File: config.mk
export PLATFORM = ihp-sg13g2
export DESIGN_NAME = ibexc_tsmap_arbiter
export DESIGN_NICKNAME = d
export VERILOG_FILES = /design/src/rtl/ibexc_tsmap_arbiter_pkg.sv /design/src/rtl/ibexc_tsmap_arbiter.sv
export SDC_FILE = /design/constraint.sdc
export NUM_CORES = 1
export LEC_CHECK = 0
export BUFFER_PORTS_ARGS = -buffer_cell sg13g2_buf_2
export CELL_PAD_IN_SITES_DETAIL_PLACEMENT = 1
export CELL_PAD_IN_SITES_GLOBAL_PLACEMENT = 1
export CORE_UTILIZATION = 36
export CTS_BUF_LIST = sg13g2_buf_2
export DETAILED_ROUTE_END_ITERATION = 16
export GPL_ROUTABILITY_DRIVEN = 0
export PLACE_DENSITY = 0.91
export SYNTH_ARGS = -nofsm -noshare
export SYNTH_HDL_FRONTEND = slang
export SYNTH_SLANG_ARGS = --single-unit
File: constraint.sdc
create_clock -name clk_i -period 1.05 [get_ports clk_i]
set_input_delay 0.1575 -clock clk_i [delete_from_list [all_inputs] [get_ports clk_i]]
set_output_delay 0.1575 -clock clk_i [all_outputs]
set_load 0.02 [all_outputs]
File: src/rtl/ibexc_tsmap_arbiter_pkg.sv
// Shared types for the TS-map arbiter: bus op encoding, RMW context and response source.
package ibexc_tsmap_arbiter_pkg;

    localparam int unsigned DataW = 32;
    localparam int unsigned BeW   = DataW / 8;

    typedef enum logic [1:0] {
        TSMAP_READ  = 2'd0,
        TSMAP_WRITE = 2'd1,
        TSMAP_SET   = 2'd2,
        TSMAP_CLR   = 2'd3
    } tsmap_op_e;

    // Which source drives bus_rdata_o on the response cycle.
    typedef enum logic [1:0] {
        RSRC_NONE = 2'd0,
        RSRC_RAM  = 2'd1,
        RSRC_OLD  = 2'd2
    } rsrc_e;

    typedef struct packed {
        tsmap_op_e        op;
        logic [DataW-1:0] mask;
    } tsmap_rmw_t;

    function automatic logic [DataW-1:0] rmw_apply(input tsmap_op_e        op,
                                                   input logic [DataW-1:0] old,
                                                   input logic [DataW-1:0] mask);
        return (op == TSMAP_CLR) ? (old & ~mask) : (old | mask);
    endfunction

endpackage

File: src/rtl/ibexc_tsmap_arbiter.sv
// Shares the single-port TS-map SRAM between the non-stallable core read port and
// the allocator/revoker bus port (read, write, atomic bit set/clear via internal RMW).
module ibexc_tsmap_arbiter
    import ibexc_tsmap_arbiter_pkg::*;
#(
    parameter int unsigned TSMapSize = 1024,
    parameter int unsigned AddrW     = 16,
    parameter int unsigned StallMax  = 255
) (
    input  logic             clk_i,
    input  logic             rst_ni,
    input  logic             core_cs_i,
    input  logic [AddrW-1:0] core_addr_i,
    output logic [DataW-1:0] core_rdata_o,
    input  logic             bus_req_i,
    input  logic [1:0]       bus_op_i,
    input  logic [AddrW-1:0] bus_addr_i,
    input  logic [DataW-1:0] bus_wdata_i,
    input  logic [BeW-1:0]   bus_be_i,
    output logic             bus_gnt_o,
    output logic             bus_rvalid_o,
    output logic [DataW-1:0] bus_rdata_o,
    output logic             bus_err_o,
    output logic             ram_req_o,
    output logic             ram_we_o,
    output logic [AddrW-1:0] ram_addr_o,
    output logic [DataW-1:0] ram_wdata_o,
    output logic [BeW-1:0]   ram_be_o,
    input  logic [DataW-1:0] ram_rdata_i,
    output logic             starve_o
);

    localparam int unsigned CntW = $clog2(StallMax + 1);

    localparam logic [1:0] ST_IDLE    = 2'd0;
    localparam logic [1:0] ST_RMW_CAP = 2'd1;
    localparam logic [1:0] ST_RMW_WR  = 2'd2;

    logic [1:0]       state_q, state_d;
    tsmap_rmw_t       rmw_q, rmw_d;
    logic [AddrW-1:0] rmw_addr_q, rmw_addr_d;
    logic [DataW-1:0] old_q, old_d;
    logic             pend_q, pend_d;
    logic             err_q, err_d;
    rsrc_e            src_q, src_d;
    logic [CntW-1:0]  cnt_q, cnt_d;
    logic             bus_ram;
    logic             bus_oob;
    tsmap_op_e        bus_op;

    assign bus_op  = tsmap_op_e'(bus_op_i);
    assign bus_oob = (bus_addr_i >= AddrW'(TSMapSize));

    // Core read always owns the RAM; bus and RMW traffic fill the idle cycles.
    always_comb begin
        state_d     = state_q;
        rmw_d       = rmw_q;
        rmw_addr_d  = rmw_addr_q;
        old_d       = old_q;
        pend_d      = 1'b0;
        err_d       = 1'b0;
        src_d       = RSRC_NONE;
        cnt_d       = cnt_q;
        bus_ram     = 1'b0;
        bus_gnt_o   = 1'b0;
        ram_req_o   = core_cs_i;
        ram_we_o    = 1'b0;
        ram_addr_o  = core_addr_i;
        ram_wdata_o = '0;
        ram_be_o    = '0;

        case (state_q)
            ST_IDLE: begin
                if (bus_req_i && !core_cs_i) begin
                    bus_gnt_o = 1'b1;
                    if (bus_oob) begin
                        pend_d = 1'b1;
                        err_d  = 1'b1;
                    end else begin
                        bus_ram    = 1'b1;
                        ram_req_o  = 1'b1;
                        ram_addr_o = bus_addr_i;
                        case (bus_op)
                            TSMAP_READ: begin
                                pend_d = 1'b1;
                                src_d  = RSRC_RAM;
                            end
                            TSMAP_WRITE: begin
                                ram_we_o    = 1'b1;
                                ram_wdata_o = bus_wdata_i;
                                ram_be_o    = bus_be_i;
                                pend_d      = 1'b1;
                            end
                            TSMAP_SET, TSMAP_CLR: begin
                                rmw_d.op   = bus_op;
                                rmw_d.mask = bus_wdata_i;
                                rmw_addr_d = bus_addr_i;
                                state_d    = ST_RMW_CAP;
                            end
                        endcase
                    end
                end
            end
            ST_RMW_CAP: begin
                old_d   = ram_rdata_i;
                state_d = ST_RMW_WR;
            end
            ST_RMW_WR: begin
                // Holding under core traffic is safe: nothing else writes the RAM.
                if (!core_cs_i) begin
                    bus_ram     = 1'b1;
                    ram_req_o   = 1'b1;
                    ram_we_o    = 1'b1;
                    ram_addr_o  = rmw_addr_q;
                    ram_wdata_o = rmw_apply(rmw_q.op, old_q, rmw_q.mask);
                    ram_be_o    = '1;
                    pend_d      = 1'b1;
                    src_d       = RSRC_OLD;
                    state_d     = ST_IDLE;
                end
            end
            default: state_d = ST_IDLE;
        endcase

        if (bus_ram) begin
            cnt_d = '0;
        end else if (((state_q == ST_IDLE && bus_req_i) || state_q == ST_RMW_WR) &&
                     core_cs_i && (cnt_q != CntW'(StallMax))) begin
            cnt_d = cnt_q + CntW'(1);
        end
    end

    always_ff @(posedge clk_i or negedge rst_ni) begin
        if (!rst_ni) begin
            state_q    <= ST_IDLE;
            rmw_q      <= '0;
            rmw_addr_q <= '0;
            old_q      <= '0;
            pend_q     <= 1'b0;
            err_q      <= 1'b0;
            src_q      <= RSRC_NONE;
            cnt_q      <= '0;
        end else begin
            state_q    <= state_d;
            rmw_q      <= rmw_d;
            rmw_addr_q <= rmw_addr_d;
            old_q      <= old_d;
            pend_q     <= pend_d;
            err_q      <= err_d;
            src_q      <= src_d;
            cnt_q      <= cnt_d;
        end
    end

    assign core_rdata_o = ram_rdata_i;
    assign bus_rvalid_o = pend_q;
    assign bus_err_o    = pend_q & err_q;
    assign starve_o     = (cnt_q == CntW'(StallMax));

    always_comb begin
        bus_rdata_o = '0;
        if (pend_q) begin
            case (src_q)
                RSRC_RAM: bus_rdata_o = ram_rdata_i;
                RSRC_OLD: bus_rdata_o = old_q;
                default:  bus_rdata_o = '0;
            endcase
        end
    end

    a_gnt_no_core: assert property (@(posedge clk_i) disable iff (!rst_ni)
        bus_gnt_o |-> !core_cs_i);

    a_ram_owner: assert property (@(posedge clk_i) disable iff (!rst_ni)
        ram_req_o |-> (core_cs_i || bus_gnt_o || state_q == ST_RMW_WR));

    a_one_rvalid: assert property (@(posedge clk_i) disable iff (!rst_ni)
        bus_rvalid_o |-> $past(bus_gnt_o || (state_q == ST_RMW_WR && ram_we_o)));

    a_req_hold: assert property (@(posedge clk_i) disable iff (!rst_ni)
        (bus_req_i && !bus_gnt_o) |=> (bus_req_i && $stable(bus_op_i) && $stable(bus_addr_i)));

endmodule

# After elaboration in Yosys (flattened, before gate mapping)
# Cells that the tools add are included.
dict set report op_classes {
  addsub 1
  n_lt_le_gt_ge 1
  eq_ne 14
  mux 49
  bitwise 5
  reduce_logical 13
}
# cell count
set ops {}
lappend ops {{two-way mux 32 bit} 6}
lappend ops {{case mux 32 bit (2 select lines)} 2}
lappend ops {{two-way mux 16 bit} 3}
lappend ops {{AND 32 bit} 1}
lappend ops {{inverter 32 bit} 1}
lappend ops {{bitwise OR 32 bit} 1}
lappend ops {{case mux 16 bit (2 select lines)} 1}
lappend ops {{two-way mux 1 bit} 19}
lappend ops {{greater-or-equal comparator 16 x 11 -> 1 bit, second input constant} 1}
lappend ops {{two-way mux 4 bit} 4}
lappend ops {{two-way mux 8 bit} 2}
lappend ops {{equality test 2 bit, second input constant} 5}
lappend ops {{two-way mux 2 bit} 5}
lappend ops {{adder 8 x 1 -> 8 bit, second input constant} 1}
lappend ops {{equality test 8 bit, second input constant} 1}
lappend ops {{!= test 8 bit, second input constant} 1}
lappend ops {{case mux 1 bit (2 select lines)} 4}
lappend ops {{case mux 4 bit (2 select lines)} 1}
lappend ops {{AND reduction 4 bit} 2}
lappend ops {{equality test 2 x 1 -> 1 bit, second input constant} 3}
lappend ops {{!= test 2 bit, second input constant} 3}
lappend ops {{case mux 2 bit (3 select lines)} 1}
lappend ops {{logical AND 1 bit} 4}
lappend ops {{logical NOT 2 bit} 2}
lappend ops {{8 further kinds} 9}
dict set report word_totals {
  ff_bits 96
  inputBits 106
  output_inout_bits 122
  elab_cells 92
}

# Logic depth before layout (Yosys ltp)
# Gate-level depths: netlist of run 1.
dict set report logic_depth {
  ltp_word 7
  mapped_depth 8
}

# Worst setup path before layout of run 1
# Ideal clock, no wire load.
dict set report synth_path {
  path_type {input port to output port}
  startpoint {input port bus_addr_i[12]}
  endpoint {output port ram_wdata_o[0]}
  t_arrival_ps 1046
  t_required_ps 892
  path_slack_ps -153
  cell_stages 7
  n_path_buf 3
  cell_sequence {nor4_2 > and4_1 > buf_2 > nand3b_1 > buf_4 > buf_8 > o21ai_1}
}
dict set report synth_via {
  elab_chain_len 4
}
# element line
set synth_rtl {}
lappend synth_rtl {{start, declared} ibexc_tsmap_arbiter.sv:17} ;# input logic [AddrW-1:0] bus_addr_i,
lappend synth_rtl {{greater-or-equal comparator 16 x 11 -> 1 bit} ibexc_tsmap_arbiter.sv:52} ;# assign bus_oob = (bus_addr_i >= AddrW'(TSMapSize));
lappend synth_rtl {{two-way mux 32 bit} ibexc_tsmap_arbiter.sv:76} ;# if (bus_oob) begin
lappend synth_rtl {{two-way mux 32 bit} ibexc_tsmap_arbiter.sv:74} ;# if (bus_req_i && !core_cs_i) begin
lappend synth_rtl {{case mux 32 bit (2 select lines)} ibexc_tsmap_arbiter.sv:72} ;# case (state_q)
lappend synth_rtl {{end, declared} ibexc_tsmap_arbiter.sv:27} ;# output logic [DataW-1:0] ram_wdata_o,
# No other way between the ends.

# Worst setup path after layout of run 1
dict set report layout_path {
  startpoint {register state_q[1]}
  endpoint {output port ram_wdata_o[9]}
}
dict set report layout_via {
  elab_chain_len 2
}
# element line
set layout_rtl {}
lappend layout_rtl {{start, declared} ibexc_tsmap_arbiter.sv:39} ;# logic [1:0] state_q, state_d;
lappend layout_rtl {{start signal, assigned} ibexc_tsmap_arbiter.sv:144} ;# state_q <= state_d;
lappend layout_rtl {{equality test 2 bit / logical NOT 2 bit (equally long branches)} ibexc_tsmap_arbiter.sv:72}
lappend layout_rtl {{case mux 32 bit (2 select lines) (*)} ibexc_tsmap_arbiter.sv:72}
# Mark *: on every way between the ends. The rest lies on a longest branch, timed or not.

==> flow_metrics.env, run 1 <==
export IMPL_pwr_share_seq_pct=71.3
export IMPL_failed_checks="fanout limit, setup timing"
export IMPL_drv_slew=0
export IMPL_overflow=0
export IMPL_root_buffer="buf_2"
export IMPL_synth_cell_types=29
export IMPL_ir_worst_vdd_mv=9.04
export IMPL_maxCapViolCount=0
export IMPL_internal_power_w=0.00613
export IMPL_hp_class="in -> reg"
export IMPL_ys_seq_area_share_pct=47.5
export IMPL_fp_dieH_um=201
export IMPL_clk_latency_ns=0.35
export IMPL_critPathMaxFanout=8
export IMPL_clk_pin_slew_ns=0.07
export IMPL_syn_instance_count=607
export IMPL_post_dp_hpwl_um=22200
export IMPL_grt_pass1_vias=5696
export IMPL_synthTopCellsByArea="dfrbpq_1, mux2_1, o21ai_1"
export IMPL_power_w=0.00753
export IMPL_tightest_slew_ns=0.247
export IMPL_path_cells="nor2b_2, and4_1, nand3b_1, buf_4, buf_16, buf_16, o21ai_1, buf_2"
export IMPL_ioPinCount=228
export IMPL_ys_top_cells_by_count="dfrbpq_1, mux2_1, inv_1, o21ai_1, buf_1"
export IMPL_cts_tree="done"
export IMPL_fin_crit_sh_pct=154
export IMPL_viasPerCell=5.81
export IMPL_drive_above_1_share_pct=35.9
export IMPL_placed_area_mm2=0.0126
export IMPL_cts_sink_count=96
export IMPL_fin_area_mm2=0.0150
export IMPL_critPathSlowestCell="dfrbpq_2"
export IMPL_layout_nets=1094
export IMPL_swShare_pct=18.6
export IMPL_powerDensity_mw_per_mm2=500
export IMPL_cts_buffers_inserted=17
export IMPL_synth_top_area_share_pct=47.5
export IMPL_start_kind="flip-flop"
export IMPL_netSwitchingPower_w=0.00140
export IMPL_drtIter0Drc=306
export IMPL_coreArea_mm2=0.0269
export IMPL_fin_skew_ns=0.00797
export IMPL_final_util_pct=55.9
export IMPL_port_buffers=227
export IMPL_dieArea_mm2=0.0404
export IMPL_insertedDiodeCount=0
export IMPL_chipWidth_um=201
export IMPL_syn_to_final_growth_pct=51.9
export IMPL_ys_flop_type="dfrbpq_1"
export IMPL_drc=0
export IMPL_syn_area_per_cell_um2=16.3
export IMPL_row_count=43
export IMPL_yosys_register_bits=96
export IMPL_grt_pass1_wl_um=42300
export IMPL_ys_warn_count=1
export IMPL_hold_viol=0
export IMPL_fmax_mhz=617
export IMPL_ant_nets=0
export IMPL_power_frac_clock_pct=14.6
export IMPL_h_tree_depth=4
export IMPL_wire_per_inst_um=32.7
export IMPL_drtPass1Iterations=4
export IMPL_end_kind="primary output"
export IMPL_finalWorstPathRequiredPeriod_ns=1.62
export IMPL_setup_slack_ns=-0.570
export IMPL_cp_required_ns=0.89
export IMPL_clockBufferDepth=2
export IMPL_cp_top_family="buffers and inverters"
export IMPL_cp_arrival_ns=1.46
export IMPL_slowest_delay_ns=0.21
export IMPL_yosys_area_top_type="dfrbpq_1"
export IMPL_path_class="reg -> out"
export IMPL_taps=0
export IMPL_dp_cells=863
export IMPL_grt_use_total_pct=9.23
export IMPL_comb_power_share_pct=14.1
export IMPL_finalWirelength_um=32200
export IMPL_cpMostUsedCell="buf_16"
export IMPL_fanout_violations=1
export IMPL_synth_most_common_cell="dfrbpq_1"
export IMPL_power_leakage_nw=785
export IMPL_slew_headroom_pct=90.2
export IMPL_grt_max_degree=17
export IMPL_initial_core_util_pct=36.8
export IMPL_rsz0062_at_grt="true"
export IMPL_syn_cell_area_mm2=0.00991
export IMPL_stdcell_count=986
export IMPL_vias=5732
export IMPL_antenna_found_initial=0
export IMPL_outcome="finished, violations left"
export IMPL_setup_violations_final=146
export IMPL_worstPathBufferInverterCount=4
export IMPL_synthesis_nets=713
==> power groups by stage <==
stage	Combinational [W]	Sequential [W]	Clock [W]
3_3_place_gp	0.000759	0.00545	0
3_5_place_dp	0.000803	0.00546	0
2_1_floorplan	0.000417	0.00542	0
4_1_cts	0.000883	0.00536	0.00111
6_report	0.00106	0.00537	0.00110
5_1_grt	0.00114	0.00537	0.00126
==> stage by stage <==
| stage | setup TNS, ns | setup WS, ns | hold WS, ns |
|---|---|---|---|
| after floorplan | -3.77 | -0.132 | 0.215 |
| after global placement | -25.55 | -0.286 | 0.265 |
| after detailed placement | -28.94 | -0.336 | 0.267 |
| after CTS | -37.96 | -0.520 | 0.00134 |
| after global routing | -59.24 | -0.696 | -0.000891 |
| final | -44.88 | -0.570 | 0.0439 |
==> final cells by class <==
| cell class | count | area [µm²] |
|---|---|---|
| multi-input combinational | 378 | 4180 |
| clock buffer | 17 | 154 |
| sequential | 96 | 4720 |
| timing repair buffer | 435 | 5660 |
| inverter | 60 | 334 |
| fill | 1766 | 11900 |
==> registers in the layout (all words and copies together), names as in the netlist <==
name and cells:
old_q 32, bus_rvalid_o 1, src_q 2, err_q 1, rmw_addr_q 16, state_q 2, cnt_q 8, rmw_q 34
==> final timing paths <==
kind | slack, ns | depth (start not counted) | from | to
setup / recovery | -0.57 | 8 | state_q[1] | ram_wdata_o[9]
hold / removal | 0.04 | 2 | ram_rdata_i[23] | old_q[23]
setup reg to reg | -0.23 | 9 | state_q[1] | rmw_q[6]
hold reg to reg | 0.28 | 1 | rmw_addr_q[10] | rmw_addr_q[10]
max in group asynchronous | 0.41 | 4 | rst_ni | rmw_q[1]
min in group asynchronous | 0.09 | 1 | rst_ni | cnt_q[3]
==> logic make-up (layout without fill, tap and decap cells) <==
group	Yosys count	after routing	share of synthesized area (%)
buf+inv	133	512	10.7
compound gates	143	143	14.2
simple gates	159	159	13.8
flops	96	96	47.5
mux	76	76	13.9
==> layer usage <==
layer / track usage (%) / wire (µm)
Metal5: 0 / 0
Metal4: 0 / 954
Metal3: 14.2 / 12800
Metal2: 23.8 / 18500
==> what timing repair did <==
item / CTS / global route
endpoints found under the hold margin: 28 / 47
gates cloned: 0 / 0
setup endpoints to repair: 146 / 160
resized for setup: 54 / 51
setup buffers: 18 / 21
hold buffers: 28 / 47
pin swaps: 43 / 41
==> cells in the final DEF, fill, tap and decap left out, types with 13 or more instances in the layout <==
master	synthesis	final
buf_2	7	266
dfrbpq_1	96	89
mux2_1	76	76
dlygate4sd3_1	0	75
inv_1	59	58
o21ai_1	55	55
buf_1	54	46
buf_8	11	45
a22oi_1	42	42
nand2_1	41	38
a21oi_1	38	37
nor2_1	36	36
nor2b_1	38	35
buf_16	0	16
and2_1	13	13
Power figures use the tool's default switching activity.
==> run 2, diff against run 1 <==
--- a/config.mk
+++ b/config.mk
@@ -8,11 +8,12 @@
 export BUFFER_PORTS_ARGS = -buffer_cell sg13g2_buf_2
 export CELL_PAD_IN_SITES_DETAIL_PLACEMENT = 1
 export CELL_PAD_IN_SITES_GLOBAL_PLACEMENT = 1
-export CORE_UTILIZATION = 36
+export CORE_UTILIZATION = 43
 export CTS_BUF_LIST = sg13g2_buf_2
 export DETAILED_ROUTE_END_ITERATION = 16
 export GPL_ROUTABILITY_DRIVEN = 0
-export PLACE_DENSITY = 0.91
+export PLACE_DENSITY = 0.95
+export SETUP_SLACK_MARGIN = 0.1
 export SYNTH_ARGS = -nofsm -noshare
 export SYNTH_HDL_FRONTEND = slang
 export SYNTH_SLANG_ARGS = --single-unit
==> constraint.sdc (replaced) <==
create_clock -name clk_i -period 1.94 [get_ports clk_i]
set_input_delay 0.291 -clock clk_i [delete_from_list [all_inputs] [get_ports clk_i]]
set_output_delay 0.291 -clock clk_i [all_outputs]
set_load 0.02 [all_outputs]
==> flow_metrics.env, run 2 (same netlist as run 1, synthesis figures left out) <==
export IMPL_critPathMaxFanout=7
export IMPL_fp_dieH_um=187
export IMPL_r2r_end="rmw_addr_q[0]"
export IMPL_fin_crit_sh_pct=91.8
export IMPL_pre_cts_slack_ns=0.186
export IMPL_maxCapViolCount=0
export IMPL_initial_core_util_pct=44.5
export IMPL_root_buffer="buf_2"
export IMPL_grt_pass1_vias=5323
export IMPL_clockBufferDepth=2
export IMPL_drive_above_1_share_pct=32.4
export IMPL_start_kind="flip-flop"
export IMPL_tightest_slew_ns=0.434
export IMPL_reg2reg_depth=8
export IMPL_grt_max_degree=17
export IMPL_cp_arrival_ns=1.49
export IMPL_top_regs="rmw_q (34), old_q (32), rmw_addr_q (16)"
export IMPL_port_buffers=227
export IMPL_swShare_pct=17.9
export IMPL_min_path_cells=2
export IMPL_power_leakage_nw=610
export IMPL_coreArea_mm2=0.0223
export IMPL_cp_required_ns=1.65
export IMPL_overflow=0
export IMPL_setup_violations_final=0
export IMPL_drtIter0Drc=213
export IMPL_wire_per_inst_um=29.8
export IMPL_setup_tns_ns=0
export IMPL_antenna_found_initial=0
export IMPL_comb_power_share_pct=10.6
export IMPL_worstPathBufferInverterCount=3
export IMPL_path_class="reg -> out"
export IMPL_final_common_cell="buf_2"
export IMPL_powerDensity_mw_per_mm2=320
export IMPL_syn_to_final_growth_pct=22.7
export IMPL_dieArea_mm2=0.0349
export IMPL_cts_tree="done"
export IMPL_fanout_violations=1
export IMPL_power_frac_clock_pct=14.9
export IMPL_ir_worst_vdd_mv=3.58
export IMPL_clk_pin_slew_ns=0.07
export IMPL_post_dp_hpwl_um=20900
export IMPL_vias=4985
export IMPL_outcome="finished, violations left"
export IMPL_cpMostUsedCell="buf_8"
export IMPL_internal_power_w=0.00320
export IMPL_setup_slack_ns=0.159
export IMPL_h_tree_depth=4
export IMPL_cts_sink_count=96
export IMPL_drtPass1Iterations=4
export IMPL_ff2ff_setup_slack_ns=0.52
export IMPL_critPathSlowestCell="dfrbpq_2"
export IMPL_insertedDiodeCount=0
export IMPL_grt_pass1_wl_um=38000
export IMPL_power_w=0.00390
export IMPL_pwr_share_seq_pct=74.4
export IMPL_worstHoldStart="bus_op_i[0]"
export IMPL_fmax_mhz=562
export IMPL_largest_reg_flops=34
export IMPL_min_to="src_q[0]"
export IMPL_grt_use_total_pct=9.51
export IMPL_ant_nets=0
export IMPL_slew_headroom_pct=82.7
export IMPL_finalWirelength_um=25600
export IMPL_viasPerCell=5.80
export IMPL_ctsHoldBuffers=0
export IMPL_failed_checks="fanout limit"
export IMPL_regMostFlops="rmw_q"
export IMPL_hp_class="in -> reg"
export IMPL_finalWorstPathRequiredPeriod_ns=1.78
export IMPL_chipWidth_um=187
export IMPL_final_cell_mix="buf_2, dfrbpq_1, mux2_1"
export IMPL_drv_slew=0
export IMPL_worstSetupPathDepth=7
export IMPL_slowest_delay_ns=0.23
export IMPL_end_kind="primary output"
export IMPL_fin_skew_ns=0.0121
export IMPL_drc=0
export IMPL_cp_top_family="simple AND/OR/NAND/NOR gates"
export IMPL_taps=0
export IMPL_ioPinCount=228
export IMPL_row_count=39
export IMPL_r2r_start="state_q[1]"
export IMPL_rsz0062_at_grt="true"
export IMPL_clk_latency_ns=0.33
export IMPL_netSwitchingPower_w=0.000696
export IMPL_cts_buffers_inserted=17
export IMPL_layout_nets=968
export IMPL_path_cells="nor2b_2, and4_1, nand3b_1, buf_8, buf_8, o21ai_1, buf_2"
export IMPL_hold_viol=0
run 2: worst max-delay path by stage:
| stage | start | end | slack, ns |
|---|---|---|---|
| after floorplan | bus_addr_i[12] | ram_wdata_o[0] | 0.47 |
| after global placement | bus_addr_i[12] | ram_wdata_o[29] | 0.24 |
| after CTS | state_q[1] | ram_wdata_o[28] | 0.10 |
| after detailed placement | bus_addr_i[12] | ram_wdata_o[28] | 0.19 |
| final | state_q[1] | ram_wdata_o[0] | 0.16 |
| after global routing | state_q[1] | ram_wdata_o[28] | -0.0001 |
run 2: metal layers:
metal	part of all wire (%)	wire length, µm	up-vias	GRT usage [%]
Metal1	-	-	2598	-
Metal2	56	14400	2331	24.4
Metal3	43	10900	56	14.7
Metal4	1.2	295	0	0
Metal5	0	0	-	0
run 2: layout make-up:
class,instances,area [µm²]
Fill cell,1572,10100
Sequential cell,96,4710
Multi-Input combinational cell,378,4160
Timing Repair Buffer,309,2810
Inverter,60,328
Clock buffer,17,154
run 2: repair_timing:
action	in CTS	in global routing
setup endpoints to repair	22	67
pin swaps	1	5
hold endpoints to repair	0	0
setup buffers	0	8
gates resized for setup	4	22
run 2: power by group through the flow:
stage	clock network (W)	registers (W)	logic, W
floorplan	0	0.00293	0.000225
global placement	0	0.00295	0.000393
detailed placement	0	0.00296	0.000411
CTS	0.000596	0.00290	0.000414
global route	0.000668	0.00290	0.000457
finish	0.000582	0.00290	0.000414
run 2: stage by stage:
step / hold WS [ns] / cells / utilization, % / instance area (µm²)
5_1_grt: 0.0797 / 860 / 54.6 / 12200
6_report: 0.132 / 860 / 54.6 / 12200
4_1_cts: 0.113 / 852 / 53.8 / 12000
3_5_place_dp: 0.267 / 835 / 53.1 / 11800
2_1_floorplan: 0.255 / 607 / - / 9910
3_3_place_gp: 0.266 / 835 / 53.1 / 11800
==> run 3, diff against run 2 <==
--- a/config.mk
+++ b/config.mk
@@ -5,14 +5,16 @@
 export SDC_FILE = /design/constraint.sdc
 export NUM_CORES = 1
 export LEC_CHECK = 0
+export ABC_AREA = 1
 export BUFFER_PORTS_ARGS = -buffer_cell sg13g2_buf_2
 export CELL_PAD_IN_SITES_DETAIL_PLACEMENT = 1
 export CELL_PAD_IN_SITES_GLOBAL_PLACEMENT = 1
-export CORE_UTILIZATION = 43
+export CORE_UTILIZATION = 42
 export CTS_BUF_LIST = sg13g2_buf_2
 export DETAILED_ROUTE_END_ITERATION = 16
 export GPL_ROUTABILITY_DRIVEN = 0
 export PLACE_DENSITY = 0.95
+export RECOVER_POWER = 50
 export SETUP_SLACK_MARGIN = 0.1
 export SYNTH_ARGS = -nofsm -noshare
 export SYNTH_HDL_FRONTEND = slang
==> flow_metrics.env, run 3 <==
export IMPL_placed_area_mm2=0.0116
export IMPL_final_cell_mix="buf_2, o21ai_1, buf_1"
export IMPL_cp_arrival_ns=1.47
export IMPL_ys_seq_area_share_pct=49.3
export IMPL_swShare_pct=17.7
export IMPL_synthesis_nets=718
export IMPL_syn_instance_count=612
export IMPL_drv_slew=0
export IMPL_ys_warn_count=1
export IMPL_fin_area_mm2=0.0118
export IMPL_path_cells="nor3_2, nand2_1, buf_4, nor2_2, buf_2, a22oi_1, o21ai_1, buf_2"
export IMPL_path_class="reg -> out"
export IMPL_internal_power_w=0.00309
export IMPL_cpMostUsedCell="buf_2"
export IMPL_initial_core_util_pct=43.1
export IMPL_critPathSlowestCell="dfrbpq_1"
export IMPL_drive_above_1_share_pct=27.9
export IMPL_coreArea_mm2=0.0221
export IMPL_ir_worst_vdd_mv=3.33
export IMPL_cts_tree="done"
export IMPL_synth_top_area_share_pct=49.3
export IMPL_finalWirelength_um=25600
export IMPL_hold_ws_ns=0.108
export IMPL_layout_nets=974
export IMPL_r2r_end="rmw_q[15]"
export IMPL_worstPathBufferInverterCount=3
export IMPL_drtIter0Drc=225
export IMPL_comb_power_share_pct=9.4
export IMPL_synth_cell_types=26
export IMPL_cts_sink_count=96
export IMPL_fin_skew_ns=0.00775
export IMPL_slew_headroom_pct=86.4
export IMPL_powerDensity_mw_per_mm2=319
export IMPL_cp_required_ns=1.65
export IMPL_yosys_area_top_type="dfrbpq_1"
export IMPL_worstHoldStart="bus_op_i[0]"
export IMPL_cp_top_family="buffers and inverters"
export IMPL_hold_viol=0
export IMPL_taps=0
export IMPL_cts_buffers_inserted=17
export IMPL_insertedDiodeCount=0
export IMPL_stdcell_count=866
export IMPL_regMostFlops="rmw_q"
export IMPL_antenna_found_initial=0
export IMPL_slowest_delay_ns=0.22
export IMPL_clk_latency_ns=0.33
export IMPL_fanout_violations=1
export IMPL_critPathMaxFanout=8
export IMPL_min_to="src_q[0]"
export IMPL_grt_pass1_wl_um=38100
export IMPL_syn_area_per_cell_um2=15.6
export IMPL_ant_nets=0
export IMPL_fillers=1631
export IMPL_grt_use_total_pct=9.64
export IMPL_setup_violations_final=0
export IMPL_ys_flop_type="dfrbpq_1"
export IMPL_hp_class="in -> reg"
export IMPL_reg2reg_depth=9
export IMPL_syn_to_final_growth_pct=23.3
export IMPL_drtPass1Iterations=4
export IMPL_drc=0
export IMPL_rsz0062_at_grt="true"
export IMPL_tightest_slew_ns=0.342
export IMPL_ys_top_cells_by_count="o21ai_1, dfrbpq_1, inv_1, buf_1, nand2_1"
export IMPL_dieArea_mm2=0.0345
export IMPL_chipWidth_um=186
export IMPL_clockBufferDepth=2
export IMPL_end_kind="primary output"
export IMPL_synthTopCellsByArea="dfrbpq_1, o21ai_1, mux2_1"
export IMPL_failed_checks="fanout limit"
export IMPL_yosys_register_bits=96
export IMPL_ioPinCount=228
export IMPL_wire_per_inst_um=29.6
export IMPL_grt_max_degree=17
export IMPL_pre_cts_slack_ns=0.247
export IMPL_netSwitchingPower_w=0.000665
export IMPL_viasPerCell=5.82
export IMPL_power_frac_clock_pct=15.3
export IMPL_maxCapViolCount=0
export IMPL_post_dp_hpwl_um=20900
export IMPL_fin_crit_sh_pct=91.0
export IMPL_worstSetupPathDepth=8
export IMPL_syn_cell_area_mm2=0.00955
export IMPL_r2r_start="state_q[0]"
export IMPL_setup_tns_ns=0
export IMPL_clk_pin_slew_ns=0.07
export IMPL_start_kind="flip-flop"
export IMPL_overflow=0
export IMPL_min_path_cells=2
export IMPL_largest_reg_flops=34
export IMPL_top_regs="rmw_q (34), old_q (32), rmw_addr_q (16)"
export IMPL_root_buffer="buf_2"
export IMPL_finalWorstPathRequiredPeriod_ns=1.77
export IMPL_h_tree_depth=4
export IMPL_grt_pass1_vias=5344
export IMPL_setup_slack_ns=0.174
export IMPL_power_leakage_nw=613
export IMPL_vias=5038
export IMPL_port_buffers=227
export IMPL_final_common_cell="buf_2"
export IMPL_dp_cells=839
export IMPL_ff2ff_setup_slack_ns=0.48
export IMPL_outcome="finished, violations left"
export IMPL_row_count=39
export IMPL_pwr_share_seq_pct=75.2
export IMPL_fmax_mhz=566
export IMPL_synth_most_common_cell="o21ai_1"
export IMPL_fp_dieH_um=186
-- run 3: through the flow --
step / total power (W) / util [%]
floorplan: 0.00303 / -
global placement: 0.00321 / 52.2
detailed placement: 0.00323 / 52.2
CTS: 0.00377 / 53.0
global route: 0.00388 / 53.1
finish: 0.00376 / 53.1
-- run 3: power by group through the flow --
stage	clock (W)	sequential (W)	combinational, W
after global routing	0.000660	0.00283	0.000390
final	0.000576	0.00283	0.000355
after floorplan	0	0.00286	0.000175
after detailed placement	0	0.00288	0.000357
after CTS	0.000591	0.00282	0.000359
after global placement	0	0.00287	0.000342
-- run 3: cell families (layout without fill, tap and decap cells) --
kind of cell | count (synthesis) | in the layout | share of synthesized area [%]
AO/OA/AOI/OAI | 197 | 197 | 20.8
buffers and inverters | 142 | 396 | 10.3
AND/OR/NAND/NOR | 131 | 131 | 11.0
flip-flops | 96 | 96 | 49.3
multiplexers | 43 | 43 | 8.17
XOR/XNOR | 3 | 3 | 0.456
-- run 3: worst max path at each step --
stage                   startpoint              end  slack (ns)
floorplan                bus_req_i      ram_be_o[0]        0.48
CTS                     state_q[1]  ram_wdata_o[18]        0.05
detailed placement       core_cs_i  ram_wdata_o[18]        0.25
finish                  state_q[0]    ram_addr_o[7]        0.17
global route            state_q[0]    ram_addr_o[7]        0.04
global placement    bus_addr_i[11]  ram_wdata_o[15]        0.30
-- run 3: timing repair --
item / 4_1_cts / 5_1_grt
endpoints found under the setup margin: 44 / 78
gates cloned: 0 / 0
hold endpoints to repair: 0 / 0
resized for setup: 9 / 11
pin swaps: 1 / 4
setup buffers: 1 / 9
hold buffers: 0 / 0
-- run 3: worst register-to-register path, stage by stage (launching register included) --
cell      delay (ns)
dfrbpq_1        0.22
nor3_2          0.12
nand2_1         0.11
buf_4           0.10
nor2_2          0.12
nand2_1         0.09
buf_2           0.15
buf_1           0.14
buf_1           0.15
o21ai_1         0.12
-- run 3: metal layers --
metal | GRT usage [%] | vias to the layer above | routed length [µm]
Metal5 | 0 | - | 0
Metal2 | 23.9 | 2340 | 13800
Metal3 | 15.5 | 77 | 11500
Metal1 | - | 2621 | -
Metal4 | 0.0521 | 0 | 397
-- run 3: layout make-up --
cell class | count | area [µm²] | share of cell area [%]
flip-flops and latches | 96 | 4700 | 40.0
multi-input cells | 374 | 3870 | 32.9
repair buffers | 310 | 2660 | 22.6
inverters | 69 | 381 | 3.24
clock buffers | 17 | 154 | 1.31
